**src/rtl/uart_rx_byte_pkg.sv**
```systemverilog
// Shared constants for the UART receive path.
//   - UART_DATA_BITS     : data bits per 8N1 frame
//   - UART_CLKS_PER_BIT  : default baud divider (50 MHz / 115200); the RX
//                          block and a future TX block share this constant
//   - state_t / ST_*     : 3-bit receiver state encodings
package uart_rx_byte_pkg;

  localparam int UART_DATA_BITS    = 8;
  localparam int UART_CLKS_PER_BIT = 434;

  typedef logic [2:0] state_t;

  localparam state_t ST_IDLE      = 3'd0;
  localparam state_t ST_START     = 3'd1;
  localparam state_t ST_DATA      = 3'd2;
  localparam state_t ST_STOP      = 3'd3;
  localparam state_t ST_WAIT_HIGH = 3'd4;

endpackage

```
**src/rtl/uart_rx_byte_sync_2ff.sv**
```systemverilog
// Two-flop synchronizer for a single asynchronous input bit.
// Ports:
//   clk   : destination clock
//   reset : synchronous, active-high; both flops load RESET_VAL
//   i_d   : asynchronous input
//   o_q   : synchronized output (2 cycles of latency)
module uart_rx_byte_sync_2ff #(
  parameter logic RESET_VAL = 1'b1
) (
  input  logic clk,
  input  logic reset,
  input  logic i_d,
  output logic o_q
);

  logic r_meta;
  logic r_sync;

  always_ff @(posedge clk) begin
    if (reset) begin
      r_meta <= RESET_VAL;
      r_sync <= RESET_VAL;
    end else begin
      r_meta <= i_d;
      r_sync <= r_meta;
    end
  end

  assign o_q = r_sync;

endmodule

```
**src/rtl/uart_rx_byte.sv**
```systemverilog
// 8N1 UART receiver feeding the program-load path.
// Each correctly framed byte appears on o_data_out with a one-cycle
// o_data_valid strobe; a low stop bit gives a one-cycle o_frame_err pulse
// and leaves o_data_out untouched.
// Ports:
//   clk          : system clock
//   reset        : synchronous, active-high reset
//   i_rx         : asynchronous serial line, idles high
//   o_data_out   : last correctly received byte (held until the next one)
//   o_data_valid : one-cycle pulse, o_data_out is new
//   o_frame_err  : one-cycle pulse, stop bit sampled low
//   o_busy       : high whenever the receiver is not in IDLE
//
// Handshake: o_data_valid is a pure strobe with no ready/back-pressure;
// the consumer must take o_data_out on (or any time after) the cycle the
// strobe is high, before the next strobe.
module uart_rx_byte
  import uart_rx_byte_pkg::*;
#(
  parameter int CLKS_PER_BIT = UART_CLKS_PER_BIT,
  parameter int CNT_W        = $clog2(CLKS_PER_BIT)
) (
  input  logic                      clk,
  input  logic                      reset,
  input  logic                      i_rx,
  output logic [UART_DATA_BITS-1:0] o_data_out,
  output logic                      o_data_valid,
  output logic                      o_frame_err,
  output logic                      o_busy
);

  // Last counter value before a sample point: half a bit for the start
  // bit (lands mid-bit), a full bit for data and stop bits.
  localparam logic [CNT_W-1:0] HALF_LAST = CNT_W'(CLKS_PER_BIT / 2 - 1);
  localparam logic [CNT_W-1:0] BIT_LAST  = CNT_W'(CLKS_PER_BIT - 1);
  localparam logic [2:0]       IDX_LAST  = 3'(UART_DATA_BITS - 1);

  logic                      w_rx_s;

  state_t                    r_state;
  logic [CNT_W-1:0]          r_cnt;
  logic [2:0]                r_idx;
  logic [UART_DATA_BITS-1:0] r_shift;
  logic [UART_DATA_BITS-1:0] r_data;
  logic                      r_valid;
  logic                      r_ferr;
  logic                      r_busy;

  state_t                    w_state_next;
  logic [CNT_W-1:0]          w_cnt_next;
  logic [2:0]                w_idx_next;
  logic [UART_DATA_BITS-1:0] w_shift_next;

  logic                      w_stop_point;
  logic                      w_valid_next;
  logic                      w_ferr_next;
  logic [UART_DATA_BITS-1:0] w_data_next;
  logic                      w_busy_next;

  uart_rx_byte_sync_2ff #(
    .RESET_VAL (1'b1)
  ) u_sync (
    .clk   (clk),
    .reset (reset),
    .i_d   (i_rx),
    .o_q   (w_rx_s)
  );

  // State register plus the datapath and registered outputs.
  always_ff @(posedge clk) begin
    if (reset) begin
      r_state <= ST_IDLE;
      r_cnt   <= '0;
      r_idx   <= '0;
      r_shift <= '0;
      r_data  <= '0;
      r_valid <= 1'b0;
      r_ferr  <= 1'b0;
      r_busy  <= 1'b0;
    end else begin
      r_state <= w_state_next;
      r_cnt   <= w_cnt_next;
      r_idx   <= w_idx_next;
      r_shift <= w_shift_next;
      r_data  <= w_data_next;
      r_valid <= w_valid_next;
      r_ferr  <= w_ferr_next;
      r_busy  <= w_busy_next;
    end
  end

  // Next-state logic. The counter returns to 0 at every sample point so it
  // never runs past BIT_LAST.
  always_comb begin
    w_state_next = r_state;
    w_cnt_next   = r_cnt;
    w_idx_next   = r_idx;
    w_shift_next = r_shift;
    case (r_state)
      ST_IDLE: begin
        w_cnt_next = '0;
        if (!w_rx_s) begin
          w_state_next = ST_START;
        end
      end
      ST_START: begin
        if (r_cnt == HALF_LAST) begin
          w_cnt_next   = '0;
          w_idx_next   = '0;
          // Line back high at mid start bit means it was a glitch.
          w_state_next = w_rx_s ? ST_IDLE : ST_DATA;
        end else begin
          w_cnt_next = r_cnt + CNT_W'(1);
        end
      end
      ST_DATA: begin
        if (r_cnt == BIT_LAST) begin
          w_cnt_next = '0;
          // LSB arrives first; shifting right leaves it in bit 0 at the end.
          w_shift_next = {w_rx_s, r_shift[UART_DATA_BITS-1:1]};
          if (r_idx == IDX_LAST) begin
            w_state_next = ST_STOP;
          end else begin
            w_idx_next = r_idx + 3'd1;
          end
        end else begin
          w_cnt_next = r_cnt + CNT_W'(1);
        end
      end
      ST_STOP: begin
        if (r_cnt == BIT_LAST) begin
          w_cnt_next = '0;
          // Returning to IDLE at mid stop bit leaves half a bit to catch a
          // back-to-back start edge.
          w_state_next = w_rx_s ? ST_IDLE : ST_WAIT_HIGH;
        end else begin
          w_cnt_next = r_cnt + CNT_W'(1);
        end
      end
      ST_WAIT_HIGH: begin
        // Absorbs a break so it reports one frame error and no bytes.
        w_cnt_next = '0;
        if (w_rx_s) begin
          w_state_next = ST_IDLE;
        end
      end
      default: begin
        w_state_next = ST_IDLE;
        w_cnt_next   = '0;
      end
    endcase
  end

  // Output logic: values registered into the output flops above.
  always_comb begin
    w_stop_point = (r_state == ST_STOP) && (r_cnt == BIT_LAST);
    w_valid_next = w_stop_point && w_rx_s;
    w_ferr_next  = w_stop_point && !w_rx_s;
    w_data_next  = w_valid_next ? r_shift : r_data;
    w_busy_next  = (w_state_next != ST_IDLE);
  end

  assign o_data_out   = r_data;
  assign o_data_valid = r_valid;
  assign o_frame_err  = r_ferr;
  assign o_busy       = r_busy;

endmodule

```
**config.mk**
```make
export PLATFORM = asap7
export DESIGN_NAME = uart_rx_byte
export DESIGN_NICKNAME = d
export VERILOG_FILES = /design/src/rtl/uart_rx_byte_pkg.sv /design/src/rtl/uart_rx_byte_sync_2ff.sv /design/src/rtl/uart_rx_byte.sv
export SDC_FILE = /design/constraint.sdc
export NUM_CORES = 1
export LEC_CHECK = 0
export BUFFER_PORTS_ARGS = -buffer_cell BUFx3_ASAP7_75t_R
export CORE_ASPECT_RATIO = 1.1
export CORE_MARGIN = 1
export CORE_UTILIZATION = 50
export CORNER = WC
export CTS_CLUSTER_DIAMETER = 40
export CTS_CLUSTER_SIZE = 8
export DETAILED_ROUTE_END_ITERATION = 6
export PLACE_DENSITY = 0.73
export SLEW_MARGIN = 20
export SYNTH_ARGS = -nofsm -noshare
export SYNTH_HDL_FRONTEND = slang
export SYNTH_SLANG_ARGS = --single-unit
```
**constraint.sdc**
```tcl
# times in ps, capacitances in fF
create_clock -name clk -period 460 [get_ports clk]
set_clock_uncertainty 10 [all_clocks]
set_input_delay 46 -clock clk [delete_from_list [all_inputs] [get_ports clk]]
set_output_delay 46 -clock clk [all_outputs]
set_load 0.5 [all_outputs]
```
==> results.tsv, run 1 <==
stage	metric	value	unit
run_status	outcome	finished clean	
clock_tree	CTS buffer count	5	
logic_synthesis	post-synthesis sequential area ratio	41.36	%
finish	area grow syn2layout	7.638	%
timing	Slew Viols, Final	0	
min_path	min-delay src	i_rx	
critical_path	Critical Path Start Type	register	
power_and_ir_drop	clock share of power	38.9	%
finish	most frequent cells in the layout	DFFHQNx1 (36), INVx1 (30), NAND2x1 (21), OA211x2 (18), BUFx2 (15)	
timing	period utilization	96.66	%
power_and_ir_drop	Pleak	367.0	nW
logic_synthesis	post-synthesis instance area	25.38	um^2
global_route	largest net degree at the start of global routing	20	
timing	Setup WS post-layout	15.34	ps
power_and_ir_drop	worst vdd ir	1114	uV
finish	commonest non-fill, non-tap cell in the layout	DFFHQNx1	
clock_tree	# clock sinks	36	
critical_path	CP endpoint kind	register	
timing	Total Neg Setup Slack	0	ps
timing	Hold Slack	9.429	ps
timing	Fin. Hold Viols	0	
timing	unrepaired setup endpoints after global routing	false	
finish	Inserted Diodes	0	
critical_path	worst-path maximum fanout	6	
logic_synthesis	Mapped Avg Cell Area	0.1250	um^2
logic_synthesis	Ys Warns	1	
min_path	worst hold path type	input pin to register	
finish	fin cells	261	
floorplan	Rows	27	
run	max_cap viols	0	
routing	drt pass-1 iters	3	
floorplan	initial core utilization	51.59	%
routing	DRC viols	0	
logic_synthesis	Mapped Cells	203	
critical_path	worst flop-to-flop path endpoint	r_idx[0]$_SDFFE_PP0P_	
global_route	global-route wire length before repair	581	um
floorplan	Core Area	49.21	um^2
clock_tree	TritonCTS clock tree	built	
power_and_ir_drop	Int Pwr	0.09862	mW
timing	minimum clock period	444.7	ps
place	Placed Instances	250	
place	DP Wirelength	252	um
critical_path	r2r worst-path depth	5	
floorplan	die area	83.29	um^2
floorplan	die span in y	9.472	um
global_route	GRT Util Overall	5.489	%
clock_tree	post-cts sizing count	0	
critical_path	RR Startpoint	r_cnt[1]$_SDFF_PP0_	
power_and_ir_drop	combinational fraction of design power	2.9	%
global_route	Remaining Overflow, GRT	0	
finish	filler instances	244	
clock_tree	H-tree Lvls	2	
logic_synthesis	count of cell types in the netlist	26	
place	RePlAce Congestion	0.5045	
min_path	WHS Endpoint	u_sync.r_meta$_SDFF_PP1_	
critical_path	Reg2Reg Setup Slack	15	ps
critical_path	CP Data Required Time	506	ps
power_and_ir_drop	Psw	0.02693	mW
clock_tree	Clock Tree Buf Depth	2	
power_and_ir_drop	Flop pwr share	58.2	%
floorplan	I/O pin cnt	14	
routing	post-route ant nets	0	
place	IO Port Bufs	13	
power_and_ir_drop	switch share	21.39	%
clock_tree	clock slew at reported path FFs	54	ps
finish	share of post-route cells with drive strength above 1	33.82	%
place	Setup WS pre-CTS	27.91	ps
critical_path	Worst Path Arrival	490	ps
min_path	worst hold stages	3	
power_and_ir_drop	Cell Pwr Density	4609	nW/um^2
timing	max_slew headroom	65.42	%
routing	Initial DRC Count	37	
finish	Final #Nets	209	
critical_path	Setup CP Type	register to register	
routing	wire per inst	1.299	um
clock_tree	clock latency on the worst-skew pair	78	ps
routing	vias	1539	
logic_synthesis	syn nets	206	
clock_tree	Root Driver	BUFx2	
routing	Vias/cell	5.897	
global_route	vias in the first global route	1434	
logic_synthesis	Synth Register Bits	36	
timing	final setup vio count	0	
routing	overall routed net length	339	um
timing	Slew @ Worst Pin	110.7	ps
clock_tree	# Post-CTS Setup Buffers	0	
timing	FMAX	2249	MHz
floorplan	die width	8.793	um
==> cells by family (layout without fill, tap and decap cells) <==
kind of cell / after synthesis / in the layout / synth area share, %
xor gates and xnor gates: 2 / 2 / 1.264
DFF: 36 / 36 / 41.36
AOI/OAI and AO/OA: 38 / 38 / 17.23
and+or+nand+nor: 69 / 69 / 25.04
buffers and inverters: 58 / 62 / 15.11
==> layer usage <==
layer	share of wire (%)	wire [um]	global-route usage, %
M6	0	0	0
M4	5.9	20	2.035
M2	41	140	10.98
M7	0	0	0
M3	50	168	11.26
M5	3.2	11	2.468
==> Yosys cell counts <==
cell      count  area, um^2
XOR2x2        2      0.3208
NAND3x1       1      0.1604
OA21x2        3      0.3062
OA31x2        1      0.2187
OR3x1         5      0.4374
BUFx2        15       1.094
BUFx6f        2      0.2916
AOI21x1       4      0.4666
OAI22x1       1      0.1458
DFFHQNx1     36       10.50
OR5x1         2      0.2333
AND4x1        4      0.4082
OR4x1         7      0.7144
NOR2x1        5      0.4374
AO211x2       1      0.2333
OR2x2         7      0.6124
OA211x2      18       2.100
OAI21x1       1      0.1166
BUFx3        10      0.8748
NAND2x1      22       1.925
AND3x1       10      0.8748
AND2x2        5      0.4374
INVx1        30       1.312
AO21x1        9      0.7873
AND5x1        1      0.1166
BUFx12f       1      0.2624
==> flip-flops by register name (all words and copies together) (netlist names) <==
register,cells
r_cnt,9
o_data_out,8
r_shift,8
r_idx,3
r_state,3
o_busy,1
o_data_valid,1
o_frame_err,1
u_sync.o_q,1
u_sync.r_meta,1
==> power groups by stage <==
stage	combinational, mW	sequential, mW	clock (mW)
2_1_floorplan	0.00287	0.0762	0
3_3_place_gp	0.00330	0.0765	0
3_5_place_dp	0.00332	0.0765	0
4_1_cts	0.00366	0.0733	0.0495
5_1_grt	0.00386	0.0734	0.0515
6_report	0.00367	0.0733	0.0489
==> worst max-delay path, cell delays in order, from the launching register on <==
cell and delay, ps:
DFFHQNx1 121, NAND2x1 22, OR4x1 77, OR5x1 103
OR4x1 69, AOI21x1 20
==> worst max path at each step <==
stage                   startpoint                          to  slack, ps
2_1_floorplan  r_cnt[0]$_SDFF_PP0_  o_data_out[7]$_SDFFE_PP0P_       0.01
3_3_place_gp   r_cnt[1]$_SDFF_PP0_       r_idx[0]$_SDFFE_PP0P_         35
3_5_place_dp   r_cnt[1]$_SDFF_PP0_       r_idx[0]$_SDFFE_PP0P_         28
4_1_cts        r_cnt[1]$_SDFF_PP0_       r_idx[0]$_SDFFE_PP0P_         18
5_1_grt        r_cnt[1]$_SDFF_PP0_       r_idx[0]$_SDFFE_PP0P_          4
6_report       r_cnt[1]$_SDFF_PP0_       r_idx[0]$_SDFFE_PP0P_         15
==> metrics by stage <==
stage	power (mW)	area (um^2)	util (%)
after floorplan	0.07912	25.44	-
after global placement	0.07980	26.23	53.30
after detailed placement	0.07985	26.23	53.30
after CTS	0.1264	27.32	55.53
after global routing	0.1288	27.32	55.53
final	0.1259	27.32	55.53
==> layout make-up <==
type	instances	area (um^2)	area share, %
tap	54	1.575	5.763
clock inverter	1	0.1021	0.3735
multi-input combinational	109	11.11	40.66
sequential	36	10.50	38.42
clock buffer	7	0.7727	2.828
inverter	30	1.312	4.803
timing repair buffer	24	1.954	7.150
==> repair_timing <==
item                                    in CTS  in global routing
endpoints found under the setup margin       0                  0
endpoints found under the hold margin        4                  0
hold buffers                                 3                  0
Note: power is estimated with default switching activity, not from simulation.
==> run 2: changes to the inputs <==
--- a/config.mk
+++ b/config.mk
@@ -6,7 +6,6 @@
 export NUM_CORES = 1
 export LEC_CHECK = 0
 export BUFFER_PORTS_ARGS = -buffer_cell BUFx3_ASAP7_75t_R
-export CORE_ASPECT_RATIO = 1.1
 export CORE_MARGIN = 1
 export CORE_UTILIZATION = 50
 export CORNER = WC
==> run 2 against run 1 <==
Via count increased by 3.1%. Register-to-register slack improved by 8 ps. Sequential power about the same. Maximum frequency increased by 1.8%. Utilization decreased by 0.065 points. Critical path type unchanged. Hold slack got worse by 0.39 ps. Flip-flop and latch count unchanged. Cell count decreased by 0.38%. Design area increased by 0.80%. Setup slack improved by 7.9 ps. Highest routed layer unchanged.
==> results.tsv, run 2 (synthesis results as in run 1) <==
stage	metric	value	unit	change
critical_path	Setup CP Type	register to register		
place	IO Port Bufs	13		unchanged
min_path	worst hold stages	3		unchanged
routing	Initial DRC Count	24		-35%
power_and_ir_drop	worst vdd ir	1663	uV	+49%
floorplan	die span in y	9.125	um	-3.7%
routing	Vias/cell	6.100		+3.5%
clock_tree	Root Driver	BUFx2		
run_status	outcome	finished clean		
floorplan	Rows	26		-3.7%
critical_path	critical-path cell list	NAND2x1 > OR4x1 > OR5x1 > OR4x1 > AOI21x1		
floorplan	I/O pin cnt	14		unchanged
critical_path	RR Startpoint	r_cnt[2]$_SDFF_PP0_		
finish	area grow syn2layout	8.500	%	
routing	DRC viols	0		unchanged
critical_path	CP Data Required Time	507	ps	about the same
clock_tree	TritonCTS clock tree	built		
timing	max_slew headroom	67.75	%	+2.3 points
clock_tree	# Post-CTS Setup Buffers	0		unchanged
finish	share of post-route cells with drive strength above 1	34.13	%	+0.32 points
critical_path	CP peak stage delay	114	ps	-7 ps
timing	Hold Slack	9.043	ps	-0.3858 ps
global_route	Remaining Overflow, GRT	0		unchanged
critical_path	CP max-delay cell	DFFHQNx1		
run	max_cap viols	0		unchanged
critical_path	critical path's most frequent cell	OR4x1		
critical_path	CP endpoint kind	register		
finish	Inserted Diodes	0		unchanged
timing	period utilization	94.95	%	-1.7 points
clock_tree	clock slew at reported path FFs	55	ps	about the same
global_route	largest net degree at the start of global routing	20		unchanged
critical_path	worst flop-to-flop path endpoint	r_idx[0]$_SDFFE_PP0P_		
timing	Slew @ Worst Pin	103.2	ps	-7.456 ps
routing	drt pass-1 iters	3		unchanged
place	RePlAce Congestion	0.5387		+6.8%
min_path	WHS Endpoint	u_sync.r_meta$_SDFF_PP1_		
critical_path	worst-path maximum fanout	5		-1
clock_tree	# clock sinks	36		unchanged
clock_tree	Clock Tree Buf Depth	2		unchanged
clock_tree	H-tree Lvls	2		unchanged
timing	minimum clock period	436.8	ps	-7.904 ps
min_path	min-delay src	i_rx		
routing	wire per inst	1.350	um	+3.9%
critical_path	Worst Path Arrival	483	ps	-7 ps
finish	Final #Nets	210		+0.48%
finish	filler instances	241		-1.2%
power_and_ir_drop	Cell Pwr Density	4931	nW/um^2	+7.0%
finish	Post-Route Utilization	55.46	%	-0.065 points
timing	FMAX	2290	MHz	+1.8%
timing	Fin. Hold Viols	0		unchanged
global_route	GRT Util Overall	5.385	%	-0.10 points
global_route	vias in the first global route	1498		+4.5%
finish	most frequent cells in the layout	DFFHQNx1 (36), INVx1 (30), NAND2x1 (21), OA211x2 (18), BUFx2 (16)		
floorplan	die area	83.27	um^2	about the same
timing	Slew Viols, Final	0		unchanged
floorplan	initial core utilization	51.12	%	-0.47 points
finish	max FFs per register	9		unchanged
critical_path	CP delay by family, top	simple AND/OR/NAND/NOR gates		
place	DP Wirelength	262	um	+4.0%
routing	vias	1586		+3.1%
critical_path	r2r worst-path depth	5		unchanged
critical_path	Reg2Reg Setup Slack	23	ps	+8 ps
power_and_ir_drop	Pleak	373.5	nW	+1.8%
critical_path	Buf/Inv on CP	0		unchanged
floorplan	die width	9.125	um	+3.8%
routing	post-route ant nets	0		unchanged
routing	overall routed net length	351	um	+3.5%
timing	Total Neg Setup Slack	0	ps	unchanged
clock_tree	clock latency on the worst-skew pair	80	ps	+2 ps
critical_path	Critical Path Start Type	register		
floorplan	Core Area	49.66	um^2	+0.92%
global_route	global-route wire length before repair	601	um	+3.4%
timing	final setup vio count	0		unchanged
timing	unrepaired setup endpoints after global routing	false		
finish	commonest non-fill, non-tap cell in the layout	DFFHQNx1		
clock_tree	CTS buffer count	5		unchanged
finish	Reg with most FFs	r_cnt		
min_path	worst hold path type	input pin to register		
[run 2: cell types whose count changed in the layout (fill, tap and decap cells not counted)]
cell	before	now
INVx5	1	0
BUFx10	2	1
INVx3	0	1
BUFx2	15	16
BUFx24	0	1
[run 2: where the power goes]
group,internal (mW),total (mW),switching (mW)
Clock,0.0336,0.0588,0.0252
Sequential,0.0728,0.0733,0.000427
Combinational,0.00172,0.00371,0.00173
[run 2: routing by layer]
| layer | vias to the layer above | GRT usage [%] | wire length (um) |
|---|---|---|---|
| M7 | - | 0 | 0 |
| M6 | 0 | 0 | 0 |
| M5 | 0 | 2.152 | 9 |
| M4 | 15 | 1.580 | 20 |
| M3 | 72 | 11.02 | 177 |
| M2 | 835 | 11.41 | 144 |
| M1 | 664 | - | - |
[run 2: metrics by stage]
stage	area (um^2)	total power, mW	setup slack [ps]	std cells
floorplan	25.44	0.07912	0.01110	203
global route	27.54	0.1384	9.057	260
CTS	27.54	0.1361	23.56	260
finish	27.54	0.1358	23.25	260
global placement	26.24	0.07980	38.55	249
detailed placement	26.24	0.07984	34.81	249
[run 2: area by class of cell]
| class | instances | area (um^2) | area share (%) |
|---|---|---|---|
| sequential | 36 | 10.50 | 38.12 |
| multi-input combinational | 109 | 11.11 | 40.34 |
| clock buffer | 7 | 1.006 | 3.653 |
| timing repair buffer | 25 | 2.027 | 7.358 |
| tap | 52 | 1.516 | 5.506 |
| inverter | 30 | 1.312 | 4.764 |
| clock inverter | 1 | 0.07290 | 0.2647 |
[run 2: how the worst max path moves through the flow]
stage	start	endpoint	slack [ps]	cells after the start
floorplan	r_cnt[0]$_SDFF_PP0_	o_data_out[7]$_SDFFE_PP0P_	0.01	9
global placement	r_cnt[0]$_SDFF_PP0_	r_cnt[8]$_SDFF_PP0_	39	6
detailed placement	r_cnt[2]$_SDFF_PP0_	r_idx[0]$_SDFFE_PP0P_	35	5
CTS	r_cnt[2]$_SDFF_PP0_	r_idx[0]$_SDFFE_PP0P_	24	5
finish	r_cnt[2]$_SDFF_PP0_	r_idx[0]$_SDFFE_PP0P_	23	5
global route	r_cnt[2]$_SDFF_PP0_	r_idx[0]$_SDFFE_PP0P_	9	5
[run 2: repair_timing]
item,4_1_cts,5_1_grt
hold endpoints to repair,4,0
hold buffers,3,0
resized for setup,0,0
[run 2: worst min-delay path, delay by kind of cell]
family | cells | cell delay [ps]
buffers and inverters | 2 | 47
and+or+nand+nor | 1 | 33
